===== src/rtl/pov_spi_loader.sv =====
// SPI slave that receives a six-vector point-of-view frame, stages it, and
// applies it to the live registers only on the frame-boundary load strobe.
module pov_spi_loader #(
  parameter int QM          = 12,
  parameter int QN          = 12,
  parameter int SYNC_STAGES = 2
) (
  input  logic             clk,
  input  logic             reset,
  input  logic             spi_sclk,
  input  logic             spi_mosi,
  input  logic             spi_csb,
  input  logic             load_strobe,
  output logic [QM+QN-1:0] playerX,
  output logic [QM+QN-1:0] playerY,
  output logic [QM+QN-1:0] facingX,
  output logic [QM+QN-1:0] facingY,
  output logic [QM+QN-1:0] vplaneX,
  output logic [QM+QN-1:0] vplaneY,
  output logic             pending,
  output logic             frame_error
);

  localparam int W          = QM + QN;
  localparam int FRAME_BITS = 6 * W;
  localparam int CW         = $clog2(FRAME_BITS + 1);

  localparam logic [W-1:0] FX_ONE  = W'(1) << QN;
  localparam logic [W-1:0] FX_HALF = FX_ONE >> 1;
  localparam logic [W-1:0] FX_1P5  = FX_ONE + FX_HALF;
  localparam logic [W-1:0] FX_NEG1 = ~FX_ONE + W'(1);
  localparam logic [FRAME_BITS-1:0] RESET_FRAME =
    {FX_1P5, FX_1P5, W'(0), FX_NEG1, FX_HALF, W'(0)};

  // state  | meaning
  // IDLE   | csb high (or not yet armed); counter and shift held at 0
  // RECV   | shifting mosi on each sclk rise
  // OVER   | more than FRAME_BITS clocks seen; wait for csb rise
  // COMMIT | one clk: shift register -> staging, pending set
  typedef enum logic [1:0] {IDLE, RECV, OVER, COMMIT} state_t;

  state_t state, state_next;

  logic [SYNC_STAGES-1:0] csb_sync, sclk_sync, mosi_sync;
  logic                   csb_d, sclk_d;
  logic [SYNC_STAGES:0]   sync_valid;
  logic                   armed;
  logic                   csb_s, sclk_s, mosi_s;
  logic                   csb_fall, csb_rise, sclk_rise;

  logic [CW-1:0]         cnt;
  logic                  cnt_full;
  logic [FRAME_BITS-1:0] shift_reg, staging, live;
  logic                  do_clear, do_shift, do_error, do_commit;

  assign csb_s  = csb_sync[SYNC_STAGES-1];
  assign sclk_s = sclk_sync[SYNC_STAGES-1];
  assign mosi_s = mosi_sync[SYNC_STAGES-1];

  // A csb already low at reset release must not look like a new frame start.
  assign csb_fall  = armed & csb_d & ~csb_s;
  assign csb_rise  = ~csb_d & csb_s;
  assign sclk_rise = ~sclk_d & sclk_s;
  assign cnt_full  = (cnt == CW'(FRAME_BITS));

  always_ff @(posedge clk or posedge reset) begin
    if (reset) begin
      csb_sync   <= '1;
      sclk_sync  <= '0;
      mosi_sync  <= '0;
      csb_d      <= 1'b1;
      sclk_d     <= 1'b0;
      sync_valid <= '0;
      armed      <= 1'b0;
    end else begin
      csb_sync   <= {csb_sync[SYNC_STAGES-2:0], spi_csb};
      sclk_sync  <= {sclk_sync[SYNC_STAGES-2:0], spi_sclk};
      mosi_sync  <= {mosi_sync[SYNC_STAGES-2:0], spi_mosi};
      csb_d      <= csb_s;
      sclk_d     <= sclk_s;
      sync_valid <= {sync_valid[SYNC_STAGES-1:0], 1'b1};
      armed      <= armed | (&sync_valid & csb_d);
    end
  end

  always_ff @(posedge clk or posedge reset) begin
    if (reset) state <= IDLE;
    else       state <= state_next;
  end

  always_comb begin
    state_next = state;
    do_clear   = 1'b0;
    do_shift   = 1'b0;
    do_error   = 1'b0;
    do_commit  = 1'b0;
    case (state)
      IDLE: begin
        do_clear = 1'b1;
        if (csb_fall) state_next = RECV;
      end
      RECV: begin
        if (csb_rise) begin
          if (cnt_full) begin
            state_next = COMMIT;
          end else begin
            state_next = IDLE;
            do_clear   = 1'b1;
            do_error   = 1'b1;
          end
        end else if (sclk_rise) begin
          if (cnt_full) begin
            state_next = OVER;
            do_error   = 1'b1;
          end else begin
            do_shift = 1'b1;
          end
        end
      end
      OVER: begin
        if (csb_rise) begin
          state_next = IDLE;
          do_clear   = 1'b1;
        end
      end
      COMMIT: begin
        do_commit  = 1'b1;
        state_next = IDLE;
      end
      default: state_next = IDLE;
    endcase
  end

  always_ff @(posedge clk or posedge reset) begin
    if (reset) begin
      cnt         <= '0;
      shift_reg   <= '0;
      frame_error <= 1'b0;
    end else begin
      if (do_clear) begin
        cnt       <= '0;
        shift_reg <= '0;
      end else if (do_shift) begin
        cnt       <= cnt + CW'(1);
        shift_reg <= {shift_reg[FRAME_BITS-2:0], mosi_s};
      end
      if (do_error) frame_error <= 1'b1;
    end
  end

  // Live takes the old staging before a coincident commit replaces it.
  always_ff @(posedge clk or posedge reset) begin
    if (reset) begin
      staging <= RESET_FRAME;
      live    <= RESET_FRAME;
      pending <= 1'b0;
    end else begin
      if (load_strobe && pending) live <= staging;
      if (do_commit) begin
        staging <= shift_reg;
        pending <= 1'b1;
      end else if (load_strobe && pending) begin
        pending <= 1'b0;
      end
    end
  end

  assign playerX = live[6*W-1 -: W];
  assign playerY = live[5*W-1 -: W];
  assign facingX = live[4*W-1 -: W];
  assign facingY = live[3*W-1 -: W];
  assign vplaneX = live[2*W-1 -: W];
  assign vplaneY = live[W-1 -: W];

endmodule


===== config.mk =====
export PLATFORM = ihp-sg13g2
export DESIGN_NAME = pov_spi_loader
export DESIGN_NICKNAME = d
export VERILOG_FILES = /design/src/rtl/pov_spi_loader.sv
export SDC_FILE = /design/constraint.sdc
export NUM_CORES = 1
export LEC_CHECK = 0
export ABC_AREA = 1
export BUFFER_PORTS_ARGS = -buffer_cell sg13g2_buf_4
export CORE_AREA = 24 24 335 276
export DETAILED_ROUTE_END_ITERATION = 12
export DIE_AREA = 0 0 359 300
export PLACE_DENSITY = 0.65
export SKIP_CTS_REPAIR_TIMING = 1
export SLEW_MARGIN = 20
export SYNTH_ARGS = -nofsm -noshare
export SYNTH_HDL_FRONTEND = slang
export SYNTH_SLANG_ARGS = --single-unit
export TNS_END_PERCENT = 100

===== constraint.sdc =====
create_clock -name clk -period 19.1 [get_ports clk]
set_input_delay 0 -clock clk [delete_from_list [all_inputs] [get_ports clk]]
set_output_delay 0 -clock clk [all_outputs]
set_load 0.005 [all_outputs]

After elaboration in Yosys (flattened, before gate mapping)
Index checks and enable logic that the tools add are counted.

cells by class
  add/subtract/negate cells = 1
  equal/unequal tests = 8
  mux-type cells = 25
  bitwise gates (word level) = 9
  reduce and logical (&&, ||, !) cells = 6

operator list
  cell                                                              number
  144-bit 2-to-1 mux                                                2
  8-bit 2-to-1 mux                                                  2
  1-bit 2-to-1 mux                                                  13
  2-bit 2-to-1 mux                                                  6
  8-bit by 1-bit adder with 8-bit output (second input constant)    1
  8-bit == test (second input constant)                             1
  2-bit one-hot mux with 4 select lines                             1
  3-bit inequality test (second input constant)                     2
  1-bit bitwise AND                                                 5
  2-bit == test (second input constant)                             2
  2-bit inequality test (second input constant)                     2
  4-bit AND reduction                                               1
  2-bit nonzero test                                                2
  1-bit inverter                                                    3
  1-bit one-hot mux with 3 select lines                             1
  3-bit AND reduction                                               1
  2-bit by 1-bit == test with 1-bit output (second input constant)  1
  2-bit logical NOT                                                 1
  1-bit logical AND                                                 1
  1-bit OR                                                          1

storage, ports and cells
  bits in registers = 456
  bits of input ports = 6
  output and inout bits = 146

Depth between registers and ports, before layout
Gate-level depths: netlist of run 1.

  word-level depth = 7
  gate-level depth with buffers = 12
  depth with buffers taken out = 9

Least setup slack after synthesis of run 1
Ideal clock, no wire load.

  kind = register to register
  from = register cnt[0]
  to = register shift_reg[36]
  data arrival time = 894 ps
  required time = 18,981 ps
  path slack = 18,087 ps
  cell stages (with the launch flop) = 12
  period minus slack after synthesis = 1,013 ps
  cells stage by stage = dfrbpq_1 -> nor2_2 -> nand2_1 -> nor2_2 -> nor2_2 -> nand2_1 -> nor2b_2 -> buf_8 -> buf_16 -> buf_16 -> nand2_1 -> nand2_1

on the way
  longest elaborated chain between the ends = 6
  elaborated cells between the ends (all ways) = 9
  those cells by class = 1 x eq/ne; 7 x mux; 1 x reduce/logical

RTL lines
  what                          RTL line  text
  start, declared               51        logic [CW-1:0] cnt;
  start signal, assigned        144       cnt <= cnt + CW'(1);
  8-bit == test *               64        assign cnt_full = (cnt == CW'(FRAME_BITS));
  1-bit 2-to-1 mux *            104, 112
  1-bit 2-to-1 mux              111       end else if (sclk_rise) begin
  1-bit 2-to-1 mux              103       if (csb_rise) begin
  1-bit 2-to-1 mux              97        case (state)
  2-bit nonzero test (no line)  -
  end signal, assigned          145       shift_reg <= {shift_reg[FRAME_BITS-2:0], mosi_s};
  end, declared                 53        logic [FRAME_BITS-1:0] shift_reg, staging, live;

Every way passes the cells marked *; elsewhere a longest branch is shown, timed or not.
A chain may end at the register's enable or synchronous reset.

Worst setup path in the final report of run 1
  from = register state[1]
  to = register staging[44]

on the way
  longest elaborated chain between the ends = 2

RTL lines
  what                    RTL line  text
  start, declared         42        state_t state, state_next;
  start signal, assigned  88        else state <= state_next;
  2-bit == test           97
  1-bit 2-to-1 mux        97
  end signal, assigned    160       staging <= shift_reg;
  end, declared           53

Every way passes these cells.

==> summary.md, run 1 <==
| Metric | Value |
|---|---|
| CTS tree | `built` |
| Failing checks | `fanout limit` |
| Global-route usage over all layers | `6.50%` |
| Vias in the first global route | `12868` |
| Final setup viols | `0` |
| Outcome | `finished, violations left` |
| LEAKAGE | `2660 nW` |
| Largest net degree at the start of global routing | `17` |
| Most frequent cells in the layout | `dfrbpq_1, nand2_1, buf_1` |
| Hold Vio Cnt, Final | `0` |
| Antenna violations before repair | `0` |
| 1st-iter DRT viols | `529` |
| Comb pwr share | `15.2%` |
| Syn_area_per_cell | `19.3 um2` |
| Fraction of layout cells with a size suffix above 1 | `11.4%` |
| Post-Synthesis Cells | `1740` |
| VDD IR max | `2.28 mV` |
| Clock transition at path regs | `0.02 ns` |
| Net Sw Frac | `19.4%` |
| Die Height | `300 um` |
| Detail-routed net length per standard cell | `25.6 um` |
| Area Overhead vs Synth | `17.6%` |
| Post-synthesis cell type with the largest combined area | `dfrbpq_1` |
| DR WL Metal3 | `24.5 mm` |
| Post-synth top area share | `66.4%` |
| WP data required | `19.28 ns` |
| R2r setup slk | `17.01 ns` |
| Internal power | `2.50 mW` |
| Tcrit/Tclk final | `11.0%` |
| Number of synthesis warnings | `1` |
| Max FO, Critical Path | `8` |
| Vias | `12233` |
| Clock period minus worst slack | `2.10 ns` |
| Clock Tree Root | `buf_16` |
| Seq pwr share | `55.7%` |
| Final slew viol count | `0` |
| Routed WL | `53.7 mm` |
| DRC violations left | `0` |
| Yosys cell types | `25` |
| # Max-Cap Violations | `0` |
| Relative slew slack | `88.1%` |
| Total CTS buffers | `74` |
| FF+latch count, synth | `456` |
| Die width | `359 um` |
| Worst path cell trace | `nand2_1 -> buf_1 -> buf_1 -> buf_1 -> buf_1 -> buf_1 -> buf_1 -> buf_1 -> buf_1 -> nor2_1 -> a21oi_1` |
| HPWL Detailed | `39.6 mm` |
| Setup CP Type | `flip-flop to flip-flop` |
| Post-synth net total | `1746` |
| Congestion Overflow GR | `0` |
| NetSw | `0.603 mW` |
| Slowest cell delay on critical path | `0.25 ns` |
| Setup TNS | `0 ns` |
| Max clock buf depth | `3` |
| CP arrival | `2.27 ns` |
| DP Cell Count | `2013` |
| Skew final | `0.00782 ns` |
| Most common cell after layout, fill and taps aside | `dfrbpq_1` |
| Antenna cells | `0` |
| Worst Hold Class | `input pin to async pin` |
| DR WL Metal4 | `542 um` |
| Non-Filler Instances | `2098` |
| Max-fanout violation count | `1` |
| Final antenna-violating net count | `0` |
| IO Count | `152` |
| RSZ-0062 raised after global routing | `false` |
| First-pass GRT wire length | `85.3 mm` |
| Worst-margin pin slew | `0.298 ns` |
| Seq/Total Area, Yosys | `66.4%` |
| Vias per cell | `5.83` |
| Post-Syn Area | `0.0337 mm2` |
| Slowest CP cell | `buf_1` |
| Initial Util | `43.5%` |
| Clock power share | `29.1%` |
| PwrDens | `78.4 mW/mm2` |
| Sinks on Clock Net | `456` |
| FP Rows | `66` |
| Die area | `0.108 mm2` |
| DRT Pass-1 Iters | `4` |
| Core ar. | `0.0775 mm2` |
| Most frequent CP cell | `buf_1` |
| H-tree Lvls | `4` |
| Largest cells by area after synthesis | `dfrbpq_1, nand2_1, nand3_1` |
| Input/output buffers | `151` |
| Final nets | `2099` |
| Crit end category | `flip-flop` |
| GPL Wtd Cong | `0.486` |
| Skew-Pair Late Insertion Delay | `0.31 ns` |
| FMAX | `477 MHz` |
| DRT Metal2 WL | `28.7 mm` |
| Startpoint Class | `flip-flop` |
| # Taps | `0` |
| Fill count | `4145` |
==> synth_stat cells, drive strengths merged <==
master / n
nand3: 163
xnor2: 2
inv: 130
nand4: 2
dfrbpq: 456
nor3: 1
a21o: 1
xor2: 3
nor2: 130
mux2: 46
nor2b: 5
nand2b: 4
nand3b: 1
o21ai: 126
buf: 113
tiehi: 1
a21oi: 123
nand2: 433
==> critical path: cells and delay by family, from the launching register on <==
kind                   cells  cell delay [ns]
AO/OA/AOI/OAI              1             0.08
buffers and inverters      8             1.48
flip-flops                 1             0.22
AND/OR/NAND/NOR            2             0.19
==> cell families after synthesis <==
group / share of synthesized area (%)
flip-flops: 66.4
buffers and inverters: 7.22
AND/OR/NAND/NOR: 17.0
other: 0.0216
AO/OA/AOI/OAI: 6.75
multiplexers: 2.48
XOR/XNOR: 0.216
==> power by group through the flow <==
| stage | Clock [mW] | Combinational (mW) | Sequential, mW |
|---|---|---|---|
| floorplan | 0 | 0.272 | 1.76 |
| global placement | 0 | 0.472 | 1.73 |
| detailed placement | 0 | 0.482 | 1.74 |
| CTS | 0.913 | 0.486 | 1.73 |
| global route | 0.950 | 0.538 | 1.75 |
| finish | 0.905 | 0.472 | 1.73 |
==> worst paths after layout <==
path                                 to  cells past startpoint          from
min in group clk           mosi_sync[0]                      2      spi_mosi
max reg2reg                 staging[44]                     11      state[1]
max in group asynchronous      live[87]                     10         reset
min                            live[46]                      3         reset
min reg2reg                mosi_sync[1]                      0  mosi_sync[0]
max                         staging[44]                     11      state[1]
==> layer usage <==
layer / vias up / track usage [%] / part of all wire [%]
Metal1: 6695 / - / -
Metal2: 5449 / 15.6 / 53
Metal3: 89 / 10.8 / 46
Metal4: 0 / 0.0157 / 1.0
Metal5: - / 0 / 0
==> final cells by class <==
type	count	area (um2)	area share, %
flip-flops and latches	456	22300	56.4
tie cells	1	7.26	0.0183
repair buffers	390	3960	10.0
clock buffers	81	3670	9.28
multi-input cells	1040	8890	22.5
inverters	130	711	1.80
==> stage by stage <==
stage	area, um2	hold WS, ns	util (%)	total power, mW	setup WS (ns)
3_5_place_dp	35800	0.0929	46.3	2.22	17.03
6_report	39600	0.0942	51.1	3.10	17.01
2_1_floorplan	33700	0.0322	-	2.03	11.23
4_1_cts	39500	-0.270	51.0	3.13	17.00
5_1_grt	39600	0.0941	51.1	3.23	16.81
3_3_place_gp	35800	0.0929	46.3	2.21	17.12
Note: power is estimated with default switching activity, not from simulation.
==> inputs of run 2 (changes only) <==
ABC_AREA = 0   (was 1)
CORE_AREA = 24 24 334 276   (was 24 24 335 276)
DIE_AREA = 0 0 358 300   (was 0 0 359 300)
PLACE_DENSITY = 0.67   (was 0.65)
clock period = 1.83 ns   (was 19.1 ns; I/O delays follow)
==> run 2 against run 1 <==
  * The flow still finishes with violations (fanout limit)
  * Combinational power shrank 6.6%
  * Largest cell class unchanged
  * Power grew to 7.5 times the previous value
  * Non-clock buffer count up 16
  * First-iteration DRC count decreased by 1.1%
  * Critical path type unchanged
  * Core utilization is 1.2 points higher
  * Setup slack got worse by 17 ns
  * Clock power rose to 10 times the previous value
  * Worst hold slack better by 0.066 ns
  * Count of clock-buffer cells in the layout is the same
  * Via count decreased by 4.3%
  * Synthesized cell count decreased by 13%
  * Critical path depth fell by 4
==> summary.md, run 2 <==
| Metric | Value |
|---|---|
| Fill count | `4052 (-2.2%)` |
| Number of synthesis warnings | `1 (unchanged)` |
| Post-synth net total | `1526 (-13%)` |
| Max FO, Critical Path | `8 (unchanged)` |
| HPWL Detailed | `42.2 mm (+6.6%)` |
| Core ar. | `0.0772 mm2 (-0.31%)` |
| IO Count | `152 (unchanged)` |
| Min-Delay Path Depth | `2` |
| Setup CP Type | `flip-flop to flip-flop` |
| Post-route core utilization | `52.2% (+1.2 points)` |
| FP Rows | `66 (unchanged)` |
| Skew-Pair Late Insertion Delay | `0.31 ns (about the same)` |
| Area after DPL | `0.0366 mm2 (+2.1%)` |
| Final antenna-violating net count | `0 (unchanged)` |
| Setup TNS | `0 ns (unchanged)` |
| # Max-Cap Violations | `0 (unchanged)` |
| Hold slack | `0.160 ns (+0.0663 ns)` |
| H-tree Lvls | `4 (unchanged)` |
| Max clock buf depth | `3 (unchanged)` |
| Vias | `11711 (-4.3%)` |
| Most frequent cells after synthesis | `dfrbpq_1, inv_1, mux2_1, nand2_1, o21ai_1` |
| Sinks on Clock Net | `456 (unchanged)` |
| Post-synth top area share | `66.5% (+0.13 points)` |
| Vias per cell | `6.16 (+5.7%)` |
| Comb pwr share | `1.9% (-13 points)` |
| Most common cell after layout, fill and taps aside | `dfrbpq_1` |
| RSZ-0062 raised after global routing | `false` |
| Area Overhead vs Synth | `20.1%` |
| CTS tree | `built` |
| Detail-routed net length per standard cell | `29.5 um (+15%)` |
| Die width | `358 um (-0.28%)` |
| Most numerous cell in the Yosys netlist | `dfrbpq_1` |
| Fraction of layout cells with a size suffix above 1 | `16.3% (+4.9 points)` |
| # Taps | `0 (unchanged)` |
| Post-Syn Area | `0.0336 mm2 (-0.19%)` |
| Largest cells by area after synthesis | `dfrbpq_1, mux2_1, a21o_1` |
| Worst-margin pin slew | `0.441 ns (+0.143 ns)` |
| WP data required | `2.02 ns (-17.26 ns)` |
| Crit path from | `cnt[4]` |
| Max-fanout violation count | `1 (unchanged)` |
| Final slew viol count | `0 (unchanged)` |
| Post-Synthesis Cells | `1520 (-13%)` |
| Yosys cell types | `31 (+24%)` |
| 1st-iter DRT viols | `523 (-1.1%)` |
| Clock period minus worst slack | `1.49 ns (-0.602 ns)` |
| Input/output buffers | `151 (unchanged)` |
| FF-to-FF path depth | `7 (-4)` |
| Post-synthesis cell type with the largest combined area | `dfrbpq_1` |
| Worst Hold Class | `input pin to flip-flop` |
| Clock transition at path regs | `0.02 ns (about the same)` |
| Crit path to | `shift_reg[38]` |
| Initial Util | `43.5% (+0.050 points)` |
| Largest net degree at the start of global routing | `17 (unchanged)` |
| DRC violations left | `0 (unchanged)` |
| Tcrit/Tclk final | `81.6% (+71 points)` |
| Fin area | `0.0404 mm2 (+1.9%)` |
| Syn_area_per_cell | `22.1 um2 (+14%)` |
| Most frequent cells in the layout | `dfrbpq_1, buf_1, inv_1` |
| Routed WL | `56.2 mm (+4.5%)` |
| Crit end category | `flip-flop` |
| Origin of the critical flop-to-flop path | `cnt[4]` |
| Antenna cells | `0 (unchanged)` |
| Skew final | `0.00663 ns (-0.00119 ns)` |
| Startpoint Class | `flip-flop` |
| Global-route usage over all layers | `6.83% (+0.33 points)` |
| Hold Vio Cnt, Final | `0 (unchanged)` |
| GPL Wtd Cong | `0.519 (+6.8%)` |
| Die Height | `300 um (unchanged)` |
| First-pass GRT wire length | `88.5 mm (+3.8%)` |
| Seq pwr share | `57.8% (+2.1 points)` |
| DRT Pass-1 Iters | `4 (unchanged)` |
| Power Total | `23.4 mW (+650%)` |
| Final nets | `1902 (-9.4%)` |
| Failing checks | `fanout limit` |
| Congestion Overflow GR | `0 (unchanged)` |
| Seq/Total Area, Yosys | `66.5% (+0.13 points)` |
| FF+latch count, synth | `456 (unchanged)` |
| Antenna violations before repair | `0 (unchanged)` |
| Vias in the first global route | `12904 (+0.28%)` |
| Die area | `0.107 mm2 (-0.28%)` |
| Total CTS buffers | `74 (unchanged)` |
| Leading register cell type out of synthesis | `dfrbpq_1` |
| Reg2reg end | `shift_reg[38]` |
| NetSw | `3.34 mW (+450%)` |
| Internal power | `20.0 mW (+700%)` |
| CP arrival | `1.69 ns (-0.58 ns)` |
| Relative slew slack | `82.4% (-5.7 points)` |
| VDD IR max | `15.6 mV (+590%)` |
| LEAKAGE | `2610 nW (-2.0%)` |
| Clock Tree Root | `buf_16` |
| Outcome | `finished, violations left` |
| PwrDens | `580 mW/mm2 (+640%)` |
| Clock power share | `40.3% (+11 points)` |
| R2r setup slk | `0.34 ns (-16.67 ns)` |
| FMAX | `670 MHz (+40%)` |
| Final setup viols | `0 (unchanged)` |
| Net Sw Frac | `14.3% (-5.1 points)` |
[run 2: kinds of logic after synthesis]
kind of cell / Yosys count / share of synthesized area (%)
flip-flops: 456 / 66.5
buffers and inverters: 280 / 6.44
AO/OA/AOI/OAI: 302 / 9.87
multiplexers: 152 / 8.21
AND/OR/NAND/NOR: 328 / 8.95
XOR/XNOR: 1 / 0.0432
other: 1 / 0.0216
[run 2: per-layer routing]
metal	routed length [um]	global-route usage (%)
Metal3	25000	11.2
Metal2	30900	16.7
Metal5	7	0
Metal4	274	0.0316
[run 2: area by class of cell]
class                   count  area [um2]  area share [%]
inverters                 174         960            2.38
tie cells                   1        7.26          0.0180
clock buffers              81        3670            9.11
multi-input cells         783        9090            22.5
repair buffers            406        4280            10.6
flip-flops and latches    456       22300            55.4
[run 2: through the flow]
step	worst slack, ns	std cells
2_1_floorplan	0.619	1520
3_3_place_gp	0.420	1813
3_5_place_dp	0.342	1815
4_1_cts	0.358	1896
5_1_grt	0.193	1901
6_report	0.337	1901
[run 2: how the worst min path moves through the flow]
stage | start | to | slack, ns
finish | spi_mosi | mosi_sync[0] | 0.16
global route | spi_mosi | mosi_sync[0] | 0.11
CTS | spi_mosi | mosi_sync[0] | -0.27
detailed placement | spi_mosi | mosi_sync[0] | 0.1
global placement | spi_mosi | mosi_sync[0] | 0.1
floorplan | spi_mosi | mosi_sync[0] | 0.03
[run 2: power by group through the flow]
stage / logic, mW / clock network [mW] / registers (mW)
final: 0.441 / 9.42 / 13.5
after global routing: 0.495 / 9.91 / 13.5
after CTS: 0.442 / 9.53 / 13.5
after detailed placement: 0.438 / 0 / 13.6
after global placement: 0.424 / 0 / 13.6
after floorplan: 0.341 / 0 / 13.6
[run 2: critical path, stage by stage, from the launching register on]
cell and delay [ns]:
dfrbpq_1 0.22, nor2b_2 0.14, nand4_1 0.16, a21oi_2 0.16, buf_1 0.19, buf_4 0.17, buf_1 0.17, a21o_1 0.15
